`src/rtl/issue_ctrl.sv`:
```
// rtl/issue_ctrl.sv - dual-issue controller with long-latency scoreboard and serialising FSM
module issue_ctrl (
  input  logic        clk,
  input  logic        rstn,
  input  logic        flush,
  input  logic        slot0_valid,
  input  logic        slot1_valid,
  input  logic [1:0]  cls0,
  input  logic [1:0]  cls1,
  input  logic [4:0]  rd0,
  input  logic [4:0]  rj0,
  input  logic [4:0]  rk0,
  input  logic [4:0]  rd1,
  input  logic [4:0]  rj1,
  input  logic [4:0]  rk1,
  input  logic        pipe0_ready,
  input  logic        pipe1_ready,
  input  logic        wb_valid,
  input  logic [4:0]  wb_rd,
  input  logic        priv_done,
  output logic [1:0]  read_en,
  output logic        issue0,
  output logic        issue1,
  output logic        sb_busy,
  output logic [31:0] stall_cnt,
  output logic [31:0] dual_cnt
);

  typedef enum logic [1:0] {RUN, DRAIN, WAIT_PRIV} state_t;

  state_t      state;
  logic [31:0] sb;
  logic [31:0] sb_next;
  logic [31:0] set_mask;
  logic [31:0] clr_mask;
  logic        ser0;
  logic        hazard0;
  logic        hazard1;
  logic        pair_dep;
  logic        go_drain;
  logic        go_wait;

  // sb[0] is always 0, so register index 0 never contributes a hazard
  assign sb_busy = |sb;
  assign read_en = {issue1, issue0};

  // Issue decision: combinational from current slots plus registered state/scoreboard
  always_comb begin
    ser0     = cls0[1];
    hazard0  = sb[rj0] | sb[rk0] | sb[rd0];
    hazard1  = sb[rj1] | sb[rk1] | sb[rd1];
    pair_dep = (rd0 != 5'd0) && ((rd0 == rj1) || (rd0 == rk1) || (rd0 == rd1));
    issue0   = 1'b0;
    go_drain = 1'b0;
    go_wait  = 1'b0;
    case (state)
      RUN: begin
        if (slot0_valid) begin
          if (ser0) begin
            if (sb_busy) begin
              go_drain = 1'b1;
            end else if (pipe0_ready) begin
              issue0  = 1'b1;
              go_wait = 1'b1;
            end
          end else begin
            issue0 = pipe0_ready & ~hazard0;
          end
        end
      end
      DRAIN: begin
        if (!sb_busy && pipe0_ready && slot0_valid) begin
          issue0  = 1'b1;
          go_wait = 1'b1;
        end
      end
      default: ;
    endcase
    // Flush and reset suppress every pop in the same cycle
    if (!rstn || flush) begin
      issue0   = 1'b0;
      go_drain = 1'b0;
      go_wait  = 1'b0;
    end
    issue1 = issue0 & slot1_valid & pipe1_ready & (cls1 == 2'b00) & ~ser0 & ~hazard1 & ~pair_dep;
  end

  // Next scoreboard: writeback clears, issued long-latency slot0 sets; set wins on collision
  always_comb begin
    set_mask = (issue0 && cls0 == 2'b01 && rd0 != 5'd0) ? (32'd1 << rd0) : 32'd0;
    clr_mask = wb_valid ? (32'd1 << wb_rd) : 32'd0;
    sb_next  = ((sb & ~clr_mask) | set_mask) & ~32'd1;
  end

  // Scoreboard register; flush kills in-flight ops and ignores the same-cycle writeback
  always_ff @(posedge clk) begin
    if (!rstn || flush) begin
      sb <= 32'd0;
    end else begin
      sb <= sb_next;
    end
  end

  // Serialisation FSM: RUN -> DRAIN until scoreboard empties -> WAIT_PRIV until priv_done
  always_ff @(posedge clk) begin
    if (!rstn || flush) begin
      state <= RUN;
    end else begin
      case (state)
        RUN: begin
          if (go_drain) state <= DRAIN;
          else if (go_wait) state <= WAIT_PRIV;
        end
        DRAIN: begin
          if (go_wait) state <= WAIT_PRIV;
        end
        WAIT_PRIV: begin
          if (priv_done) state <= RUN;
        end
        default: state <= RUN;
      endcase
    end
  end

  // Saturating performance counters, cleared only by reset; flush cycles are not stalls
  always_ff @(posedge clk) begin
    if (!rstn) begin
      stall_cnt <= 32'd0;
      dual_cnt  <= 32'd0;
    end else begin
      if (slot0_valid && !issue0 && !flush && stall_cnt != 32'hFFFF_FFFF)
        stall_cnt <= stall_cnt + 32'd1;
      if (issue1 && dual_cnt != 32'hFFFF_FFFF)
        dual_cnt <= dual_cnt + 32'd1;
    end
  end

endmodule
```
`config.mk`:
```
export PLATFORM = asap7
export DESIGN_NAME = issue_ctrl
export DESIGN_NICKNAME = d
export VERILOG_FILES = /design/src/rtl/issue_ctrl.sv
export SDC_FILE = /design/constraint.sdc
export NUM_CORES = 1
export LEC_CHECK = 0
export BUFFER_PORTS_ARGS = -buffer_cell BUFx2_ASAP7_75t_R
export CORE_MARGIN = 1
export CORE_UTILIZATION = 59
export CORNER = TC
export DETAILED_ROUTE_END_ITERATION = 6
export GPL_ROUTABILITY_DRIVEN = 0
export PLACE_DENSITY = 0.83
export SLEW_MARGIN = 20
export SYNTH_ARGS = -nofsm -noshare
export SYNTH_HDL_FRONTEND = slang
export SYNTH_SLANG_ARGS = --single-unit
export TNS_END_PERCENT = 10
```
`constraint.sdc`:
```
# times in ps, capacitances in fF
create_clock -name clk -period 570 [get_ports clk]
set_input_delay 85.5 -clock clk [delete_from_list [all_inputs] [get_ports clk]]
set_output_delay 85.5 -clock clk [all_outputs]
set_load 1 [all_outputs]
```
## Yosys cells after proc, flatten, opt, wreduce, memory -nomap -nowiden

Cells that the tools add are included.

- Magnitude comparators: 6
- Equality and inequality tests: 9
- Multiplexer cells: 34
- $add $sub $neg: 2
- Reduce and logical (&&, ||, !) cells: 20
- Shifts and indexed selects: 2
- Bitwise gates (word level): 18

Operator list:

| kind | count |
|---|---|
| 32-bit by 1-bit adder with 32-bit output (second input constant) | 2 |
| 32-bit 2-to-1 mux | 2 |
| 32-bit inequality test (second input constant) | 2 |
| 1-bit by 5-bit left shift with 32-bit output (first input constant) | 2 |
| 5-bit by 6-bit < comparator with 1-bit output (second input constant) | 6 |
| 32-bit bitwise AND | 1 |
| 32-bit inverter | 1 |
| 32-bit bitwise OR | 1 |
| 32-bit OR reduction | 1 |
| 1-bit binary-select mux with 5-bit select | 6 |
| 1-bit 2-to-1 mux | 20 |
| 5-bit == test | 3 |
| 1-bit logical AND | 9 |
| 1-bit bitwise AND | 7 |
| 2-bit 2-to-1 mux | 3 |
| 2-bit case mux with 3 select lines | 1 |
| 5-bit nonzero test | 1 |
| 2-bit by 1-bit == test with 1-bit output (second input constant) | 2 |
| 1-bit zero test | 4 |
| 2-bit zero test | 2 |
| 1-bit inverter | 4 |
| 1-bit bitwise OR | 4 |
| 1-bit case mux with 2 select lines | 2 |
| 1-bit logical OR | 3 |
| 2 further kinds | 2 |

- Output and inout port bits: 69
- Logic and storage cells: 96
- Bits of input ports: 48
- Register bits after elaboration: 98

## Depth between registers and ports, before layout

Gate-level depths: netlist (run 1).

- Depth after elaboration: 17
- Gate-level depth with buffers: 13
- Gate-level depth less buffers: 9

## Least setup slack after synthesis (run 1)

OpenSTA, ideal clock, no wires.

- Kind: input to output
- Start point: input rd0[4]
- End point: output read_en[1]
- Stages: 12
- Path buffers: 4
- Slack: 69.8 ps
- Data arrival time: 414.7 ps
- Cell sequence: BUFx2 > NOR2x1 > AND3x1 > AO21x1 > OA31x2 > AND5x1 > NAND3x1 > BUFx2 > BUFx2 > OR3x1 > INVx1 > BUFx2

- Cells in the longest elaborated chain, start to end: 15

Ends and longest elaborated chain:

| what | RTL line | source |
|---|---|---|
| from (decl) | 10 | `input logic [4:0] rd0,` |
| 1-bit binary-select mux with 5-bit select | 50 | `hazard0 = sb[rj0] \| sb[rk0] \| sb[rd0];` |
| 1-bit 2-to-1 mux (implied by the code) | 50 |  |
| 1-bit bitwise OR | 50 |  |
| 1-bit inverter | 67 | `issue0 = pipe0_ready & ~hazard0;` |
| 1-bit bitwise AND | 67 |  |
| 1-bit 2-to-1 mux | 59 | `if (ser0) begin` |
| 1-bit 2-to-1 mux | 58 | `if (slot0_valid) begin` |
| 1-bit case mux with 2 select lines | 56 | `case (state)` |
| 1-bit 2-to-1 mux | 80 | `if (!rstn \|\| flush) begin` |
| 1-bit bitwise AND (5 in series) | 85 | `issue1 = issue0 & slot1_valid & pipe1_ready & (cls1 == 2'b00) & ~ser0 & ~hazard1 & ~pair_dep;` |
| 1-bit bitwise AND (*) | 85 |  |
| to (decl) | 21 | `output logic [1:0] read_en,` |

Every way passes the cells marked *; elsewhere a longest branch is shown, timed or not. The select of a mux whose other input is x is not followed.

## Final worst setup path (run 1)

- Start point: register sb[18]
- End point: output issue1

- Cells in the longest elaborated chain, start to end: 16

Ends and longest elaborated chain:

| what | RTL line | source |
|---|---|---|
| from (decl) | 32 | `logic [31:0] sb;` |
| from (signal assigned) | 100 | `sb <= sb_next;` |
| 1-bit binary-select mux with 5-bit select | 50 |  |
| 1-bit 2-to-1 mux (implied by the code) | 50 |  |
| 1-bit bitwise OR (2 in series) | 50 |  |
| 1-bit inverter | 67 |  |
| 1-bit bitwise AND | 67 |  |
| 1-bit 2-to-1 mux | 59 |  |
| 1-bit 2-to-1 mux | 58 |  |
| 1-bit case mux with 2 select lines | 56 |  |
| 1-bit 2-to-1 mux | 80 |  |
| 1-bit bitwise AND (4 in series) | 85 |  |
| 1-bit bitwise AND (*) (2 in series) | 85 |  |
| to (decl) | 23 | `output logic issue1,` |

Marked as above.

==> flow_metrics.tcl, run 1 <==
set metrics [dict create \
    detail_route.vias_per_cell 8.14 \
    h-tree-depth 3 \
    critPathArrivalTime_ps 475 \
    synthDistinctLibCells 41 \
    drv_slew 0 \
    drive_above_1_share_pct 34.4 \
    fp.dieH_um 15.8 \
    grt_max_degree 64 \
    yosys.area_share.adder_pct 0 \
    yosysTopAreaCell "DFFHQNx1" \
    cp_max_fo 5 \
    clock_latency_ps 69 \
    yosysWarnings 1 \
    cts_setup_buffers 0 \
    power.total_mw 0.401 \
    synthCells 1005 \
    rsz0062_at_grt "no" \
    max-vdd-ir-drop_mv 1.68 \
    critPathBufInv 3 \
    synth_seq_cells 97 \
    cts_tree "built" \
    synth_comb_area_leader "simple AND/OR/NAND/NOR gates" \
    clock-sinks 97 \
    cts_root_buf "BUFx4" \
    fin_crit_sh_pct 98.4 \
    post_drt_wl_per_cell_um 2.35 \
    grt-ovfl-total 0 \
    placed_area_um2 119 \
    drt_iter0_markers 220 \
    die_x_um 15.8 \
    path_class "register to output pin" \
    final_util_pct 65.7 \
    fin_crit_ps 561 \
    final_cell_area_um2 122 \
    post-place-cells 1166 \
    io_pins 117 \
    final-seq-area_um2 28.3 \
    layoutNonFillerInstCount 1182 \
    area_delta_synth_final_pct 8.69 \
    reg2reg_depth 10 \
    portBuffers 116 \
    synth_top_flop_cell "DFFHQNx1" \
    slew_headroom_pct 50.3 \
    hold_viol 0 \
    p_leak_nw 111 \
    syn_area_um2 112 \
    path_cells "INVx1 > AO31x2 > OA31x2 > AO33x2 > OR5x1 > OR4x1 > AND2x2 > OR3x1 > INVx1 > BUFx2" \
    avgSynthCellArea_um2 0.111 \
    synthSimpleGateAreaFrac_pct 34.2 \
    synthTopCellsByArea "DFFHQNx1, NAND2x1, OA211x2" \
    fin_setup_tns_ps 0 \
    hp-start "priv_done" \
    grt_use_total_pct 13.3 \
    cpMaxStageDelayCell "DFFHQNx1" \
    hold_depth 3 \
    antenna_cells 0 \
    core_um2 185 \
    async_flop_share_pct 0 \
    grt_pass1_vias 8403 \
    ant_nets 0 \
    crit_family "simple AND/OR/NAND/NOR gates" \
    hpwl_mm 2.10 \
    crit_top_cell "INVx1" \
    pre_cts_ws_ps 24.4 \
    holdPathEnd "state[1]" \
    synth_xor_area_share_pct 3.44 \
    critPathCaptureType "output pin" \
    powerDensity_nw_per_um2 3300 \
    drc_errors 0 \
    clkTransAtPathRegs_ps 32 \
    hp-class "input pin to register" \
    numCtsBuffers 9 \
    initial_core_util_pct 60.4 \
    cap_violations 0 \
    multiInputGateArea_um2 71.8 \
    worst_slew_pin_slew_ps 159 \
    skew_ps 5.67 \
    max_freq_mhz 1780 \
    synth_top_area_share_pct 25.3 \
    vias 9620 \
    setup_viol 0 \
    max_stage_delay_ps 79 \
    r2r_setup_slack_ps 69 \
    postRouteWirelength_mm 2.78 \
    nNetsFinal 1125 \
    clk_path_buf_depth 2 \
    status "completed" \
    syn_nets 1053 \
    grt_pass1_wl_mm 4.24 \
    core.rowCount 50 \
    dieArea_um2 249 \
    required_ps 485 \
    fin_hold_ws_ps 40.4 \
    drtPass1Iterations 4 \
    setup_slack_ps 9.13 \
    nFillCells 1036 \
    worst_setup_path_start_kind "register" \
    synth_compound_area_share_pct 26.5 \
    yosysSeqAreaShare_pct 25.3 \
    r2r_start "stall_cnt[2]" \
    r2r_end "stall_cnt[9]" \
]
[cell families after synthesis]
kind of cell           count (synthesis)
XOR/XNOR                              24
AND/OR/NAND/NOR                      412
buffers and inverters                217
AO/OA/AOI/OAI                        255
flip-flops                            97
[tightest hold or removal path, stage by stage]
cell     delay, ps
BUFx2           14
OR3x1           17
AOI21x1          9
[cell usage after synthesis, types with 21 or more instances]
| library cell | n |
|---|---|
| AO21x1 | 63 |
| INVx1 | 144 |
| OA21x2 | 36 |
| DFFHQNx1 | 97 |
| AND4x1 | 26 |
| AND2x2 | 61 |
| OR4x1 | 43 |
| OA211x2 | 62 |
| OR3x1 | 69 |
| OAI21x1 | 44 |
| AND3x1 | 51 |
| BUFx2 | 69 |
| NOR2x1 | 21 |
| NAND2x1 | 89 |
[metal layers]
metal / share of wire [%] / track usage, % / up-vias / routed length, µm
M7: 0 / 0 / - / 0
M6: 0 / 0 / 0 / 0
M5: 4.0 / 3.50 / 2 / 112
M4: 14 / 3.96 / 119 / 399
M3: 47 / 26.0 / 849 / 1310
M2: 34 / 31.3 / 4977 / 951
M1: - / - / 3673 / -
[report_power, final]
part	switching [mW]	internal, mW
Combinational	0.0432	0.0357
Clock	0.0773	0.0439
Sequential	0.000510	0.200
Total	0.121	0.280
[layout make-up]
class	count	area share [%]
Timing Repair Buffer	134	8.34
Clock inverter	5	0.803
Sequential cell	97	23.3
Clock buffer	11	0.983
Inverter	144	5.19
Multi-Input combinational cell	691	59.0
Tap cell	100	2.40
[worst max-delay path by stage]
stage          startpoint         end  slack [ps]  cells past startpoint
2_1_floorplan      rd0[4]  read_en[1]          70                     12
5_1_grt            sb[18]      issue1           1                     10
3_5_place_dp       rd0[0]      issue1          24                     11
6_report           sb[18]      issue1           9                     10
3_3_place_gp       rd0[0]  read_en[1]          28                     11
4_1_cts            sb[17]      issue1          10                     10
[placed cells by master, fill, tap and decap left out, drive strengths merged, types with 4 or more instances in the layout]
cell type	Yosys	layout
INV	144	147
BUF	73	145
DFFHQN	97	97
NAND2	90	90
OR3	69	69
AO21	63	63
OA211	62	62
AND2	62	62
AND3	52	52
OAI21	44	44
OR4	43	43
OA21	36	36
AND4	27	27
NOR2	21	21
OR2	17	17
OR5	17	17
XOR2	15	15
AND5	10	10
AOI211	10	10
XNOR2	9	9
AOI21	8	8
OAI22	7	7
OA31	4	4
[flip-flops by register name, indices dropped and copies added (netlist names)]
name	cells
stall_cnt	32
sb	31
dual_cnt	32
state	2
[timing repair]
item	in CTS	in global routing
resized for setup	0	3
hold buffers	0	0
endpoints found under the setup margin	0	2
No activity file was read; power rests on OpenSTA's default activity.
==> inputs of run 2 (changes only) <==
BUFFER_PORTS_ARGS = not set   (was -buffer_cell BUFx2_ASAP7_75t_R)
CORE_UTILIZATION = 66   (was 59)
DONT_BUFFER_PORTS = 1   (was not set)
PLACE_DENSITY = 0.85   (was 0.83)
clock period = 700 ps   (was 570 ps; I/O delays follow)
==> run 2 against run 1 <==
Effect of this change:
- clock-buffer cell count decreased by 1
- cell area shrank 8.1%
- hold slack lost 7.9 ps
- via count decreased by 4.9%
- register-to-register slack improved by 84 ps
- first-iteration DRC count rose by 43%
- clock skew rose by 0.59 ps
- critical path type unchanged
- critical endpoint is now read_en[1]
==> flow_metrics.tcl, run 2 (same netlist as run 1, synthesis figures left out) <==
set metrics [dict create \
    path_class "register to output pin" \
    layout_common_cells "INVx1, DFFHQNx1, NAND2x1" \
    skew_ps 6.26 \
    nFillCells 940 \
    initial_core_util_pct 68.0 \
    drt_iter0_markers 315 \
    die_x_um 15.0 \
    numCtsBuffers 9 \
    fp.dieH_um 15.0 \
    hold_depth 1 \
    drtPass1Iterations 4 \
    max-vdd-ir-drop_mv 1.11 \
    critPathArrivalTime_ps 476 \
    post_drt_wl_per_cell_um 2.66 \
    clock-sinks 97 \
    p_seq_share_pct 50.8 \
    rsz0062_at_grt "no" \
    top_regs "dual_cnt: 32 flops, stall_cnt: 32 flops, sb: 31 flops" \
    critPathCaptureType "output pin" \
    p_int_mw 0.232 \
    clock_latency_ps 71 \
    detail_route.vias_per_cell 8.78 \
    clkPwrFrac_pct 35.3 \
    final-seq-area_um2 28.3 \
    grt_use_total_pct 14.5 \
    multiInputGateArea_um2 71.8 \
    layout_commonest_cell "INVx1" \
    cts_hold_buffers 0 \
    clk_path_buf_depth 2 \
    p_leak_nw 96.2 \
    grt-ovfl-total 0 \
    worst_setup_path_start_kind "register" \
    core_um2 164 \
    setup_viol 0 \
    p_sw_mw 0.0902 \
    combPwrFrac_pct 14.0 \
    drv_slew 0 \
    fin_crit_ps 581 \
    required_ps 595 \
    reg2reg_depth 9 \
    postRouteWirelength_mm 2.77 \
    switching_share_pct 28.0 \
    pre_cts_ws_ps 160 \
    final_util_pct 68.0 \
    cts_setup_buffers 0 \
    fin_setup_tns_ps 0 \
    grt_pass1_wl_mm 4.20 \
    area_delta_synth_final_pct -0.0777 \
    setup_slack_ps 119 \
    ctsResizeCount 0 \
    cp_max_fo 8 \
    ant_nets 0 \
    worst_slew_pin_slew_ps 210 \
    antenna_cells 0 \
    portBuffers 0 \
    slew_headroom_pct 34.4 \
    grt_pass1_vias 8138 \
    status "completed" \
    core.rowCount 47 \
    drc_errors 0 \
    hold_viol 0 \
    cts_tree "built" \
    nNetsFinal 991 \
    cts_root_buf "BUFx4" \
    io_pins 117 \
    hpwl_mm 2.01 \
    grt_max_degree 65 \
    max_freq_mhz 1720 \
    hp-class "input pin to register" \
    powerDensity_nw_per_um2 2880 \
    fin_crit_sh_pct 83.0 \
    clkTransAtPathRegs_ps 34 \
    dieArea_um2 226 \
    vias 9146 \
    h-tree-depth 3 \
    cap_violations 0 \
    fin_hold_ws_ps 32.5 \
    drive_above_1_share_pct 24.8 \
]
[run 2: cell types whose count changed in the layout (fill, tap and decap cells not counted), moves of 2 or more]
cell	delta
BUFx2	-117
BUFx3	-16
BUFx6f	-2
DFFHQNx1	+2
DFFHQNx2	-2
INVx6	-2
[run 2: path summary, 6_finish.rpt]
path | from | endpoint | slack (ps)
setup / recovery | sb[21] | read_en[1] | 119
hold / removal | rstn | stall_cnt[5] | 32
setup reg to reg | stall_cnt[2] | stall_cnt[9] | 154
hold reg to reg | state[1] | state[0] | 58
[run 2: layout make-up]
cell class              count  area share (%)
clock buffers              10            1.21
clock inverters             6            1.23
inverters                 144            5.63
multi-input cells         691            64.2
flip-flops and latches     97            25.3
well taps                  94            2.45
[run 2: worst max-delay path, stage by stage (launching register included)]
cell and delay, ps:
DFFHQNx1 100, NAND2x1 16, OA211x2 37, OR4x1 38
AO33x2 42, OR5x1 56, OR4x1 39, AND2x2 26
OR3x1 30, INVx1 21
[run 2: power groups by stage]
stage               Combinational, mW  Sequential [mW]  Clock (mW)
floorplan                      0.0533            0.171           0
global placement               0.0440            0.171           0
detailed placement             0.0444            0.171           0
CTS                            0.0446            0.163       0.113
global route                   0.0467            0.163       0.118
finish                         0.0451            0.163       0.114
[run 2: per-layer routing]
| metal | vias up | routed length [µm] | GRT usage, % |
|---|---|---|---|
| M1 | 3405 | - | - |
| M2 | 4680 | 871 | 31.5 |
| M3 | 874 | 1320 | 29.0 |
| M4 | 169 | 411 | 5.34 |
| M5 | 13 | 148 | 4.83 |
| M6 | 5 | 9 | 0 |
| M7 | - | 7 | 0.428 |
[run 2: metrics by stage]
step | cell area, µm² | total power, mW | cells
6_report | 112 | 0.322 | 1042
5_1_grt | 112 | 0.328 | 1042
4_1_cts | 112 | 0.321 | 1042
3_5_place_dp | 109 | 0.215 | 1026
3_3_place_gp | 109 | 0.215 | 1026
2_1_floorplan | 112 | 0.224 | 1005
==> inputs of run 3 (changes only) <==
CORE_UTILIZATION = 64   (was 66)
PLACE_DENSITY = 0.82   (was 0.85)
clock period = 575 ps   (was 700 ps; I/O delays follow)
==> run 3 against run 2 <==
Effect of this change:
- critical path depth stayed put
- clock-buffer cell count stayed put
- final cell count is 0.67% higher
- clock skew is 0.31 ps higher
- clock power is 6% higher
- hold slack worse by 17 ps
- combinational power is 22% higher
- largest cell class unchanged
- largest power group unchanged
- highest routed layer is now M5
==> flow_metrics.tcl, run 3 (same netlist as run 1, synthesis figures left out) <==
set metrics [dict create \
    postRouteWirelength_mm 2.68 \
    cts_root_buf "BUFx4" \
    m2_length_um 880 \
    grt_use_total_pct 13.8 \
    power.total_mw 0.375 \
    hpwl_mm 1.97 \
    setup_viol 0 \
    portBuffers 0 \
    layout_common_cells "INVx1, DFFHQNx1, NAND2x1" \
    layout_commonest_cell "INVx1" \
    die_x_um 15.2 \
    switching_share_pct 27.7 \
    cts_setup_buffers 0 \
    core_um2 171 \
    post_drt_wl_per_cell_um 2.56 \
    max_freq_mhz 1830 \
    clock_latency_ps 70 \
    hp-class "input pin to register" \
    worst_slew_pin_slew_ps 194 \
    vias 8933 \
    top_regs "dual_cnt: 32 flops, stall_cnt: 32 flops, sb: 31 flops" \
    wl_m4_um 401 \
    h-tree-depth 3 \
    cts_hold_buffers 0 \
    skew_ps 6.57 \
    layoutNonFillerInstCount 1049 \
    status "completed" \
    fp.dieH_um 15.2 \
    fin_crit_ps 547 \
    slew_headroom_pct 39.3 \
    core.rowCount 48 \
    powerDensity_nw_per_um2 3350 \
    combPwrFrac_pct 14.7 \
    cp_max_fo 6 \
    grt_max_degree 65 \
    nNetsFinal 996 \
    io_pins 117 \
    fin_setup_tns_ps 0 \
    p_int_mw 0.271 \
    drv_slew 0 \
    grt-ovfl-total 0 \
    post-place-cells 1033 \
    cts_tree "built" \
    rsz0062_at_grt "no" \
    max-vdd-ir-drop_mv 1.41 \
    antenna_cells 0 \
    path_class "register to output pin" \
    required_ps 489 \
    ctsResizeCount 0 \
    p_leak_nw 96.9 \
    drc_errors 0 \
    grt_pass1_vias 7889 \
    clock-sinks 97 \
    worst_setup_path_start_kind "register" \
    p_seq_share_pct 53.1 \
    fin_crit_sh_pct 95.1 \
    numCtsBuffers 9 \
    critPathArrivalTime_ps 460 \
    clk_path_buf_depth 2 \
    ant_nets 0 \
    hold_viol 0 \
    drive_above_1_share_pct 25.2 \
    drtPass1Iterations 6 \
    routed-wl-m3_mm 1.27 \
    drt_iter0_markers 280 \
    clkTransAtPathRegs_ps 33 \
    clkPwrFrac_pct 32.2 \
    dieArea_um2 232 \
    p_sw_mw 0.104 \
    cap_violations 0 \
    initial_core_util_pct 65.5 \
    detail_route.vias_per_cell 8.52 \
    critPathCaptureType "output pin" \
    area_delta_synth_final_pct 0.0134 \
    grt_pass1_wl_mm 4.05 \
]
==> run 3: cell types whose count changed in the layout (fill, tap and decap cells not counted) <==
cell	change
CKINVDCx6p67	-2
CKINVDCx5p33	+2
BUFx24	-1
INVx3	-1
BUFx10	+2
CKINVDCx10	-1
BUFx3	+4
INVx5	+2
==> run 3: worst paths after layout <==
path                      from  slack (ps)             to  depth (start not counted)
hold / removal            rstn          16  stall_cnt[20]                          1
setup reg to reg  stall_cnt[2]          42   stall_cnt[9]                         10
setup / recovery        sb[26]          28         issue1                          9
hold reg to reg       state[1]          58       state[0]                          1
==> run 3: power by group through the flow <==
stage	Sequential [mW]	Clock (mW)	Combinational, mW
floorplan	0.208	0	0.0649
global placement	0.208	0	0.0541
global route	0.199	0.128	0.0573
CTS	0.199	0.120	0.0546
detailed placement	0.208	0	0.0545
finish	0.199	0.121	0.0552
==> run 3: final cells by class <==
class | count | area, µm²
clock buffer | 10 | 1.12
clock inverter | 6 | 1.09
fill | 946 | 58.8
inverter | 144 | 6.30
multi-input combinational | 691 | 71.8
sequential | 97 | 28.3
tap | 96 | 2.80
timing repair buffer | 5 | 0.554
==> run 3: metrics by stage <==
stage	hold WS, ps	setup slack, ps	cell area (µm²)	utilization, %
after floorplan	55.0	73.3	112	-
after global placement	59.7	58.8	110	64.2
after detailed placement	59.8	52.4	110	64.2
after CTS	14.5	31.1	112	65.5
after global routing	11.7	19.8	112	65.5
final	15.6	28.4	112	65.5
==> run 3: per-layer routing <==
metal,vias up,global-route usage (%),part of all wire (%)
M3,714,27.6,47
M6,0,0,0
M1,3415,-,-
M2,4684,30.1,33
M7,-,0,0
M4,120,5.05,15
M5,0,4.22,4.7
==> run 3: worst max-delay path, stage by stage (launching register included) <==
cell and delay (ps):
DFFHQNx1 89, INVx1 36, OA211x2 38, OR3x1 28
AND5x1 29, OR5x1 54, OR4x1 38, AND2x2 26
OR3x1 33, INVx1 17
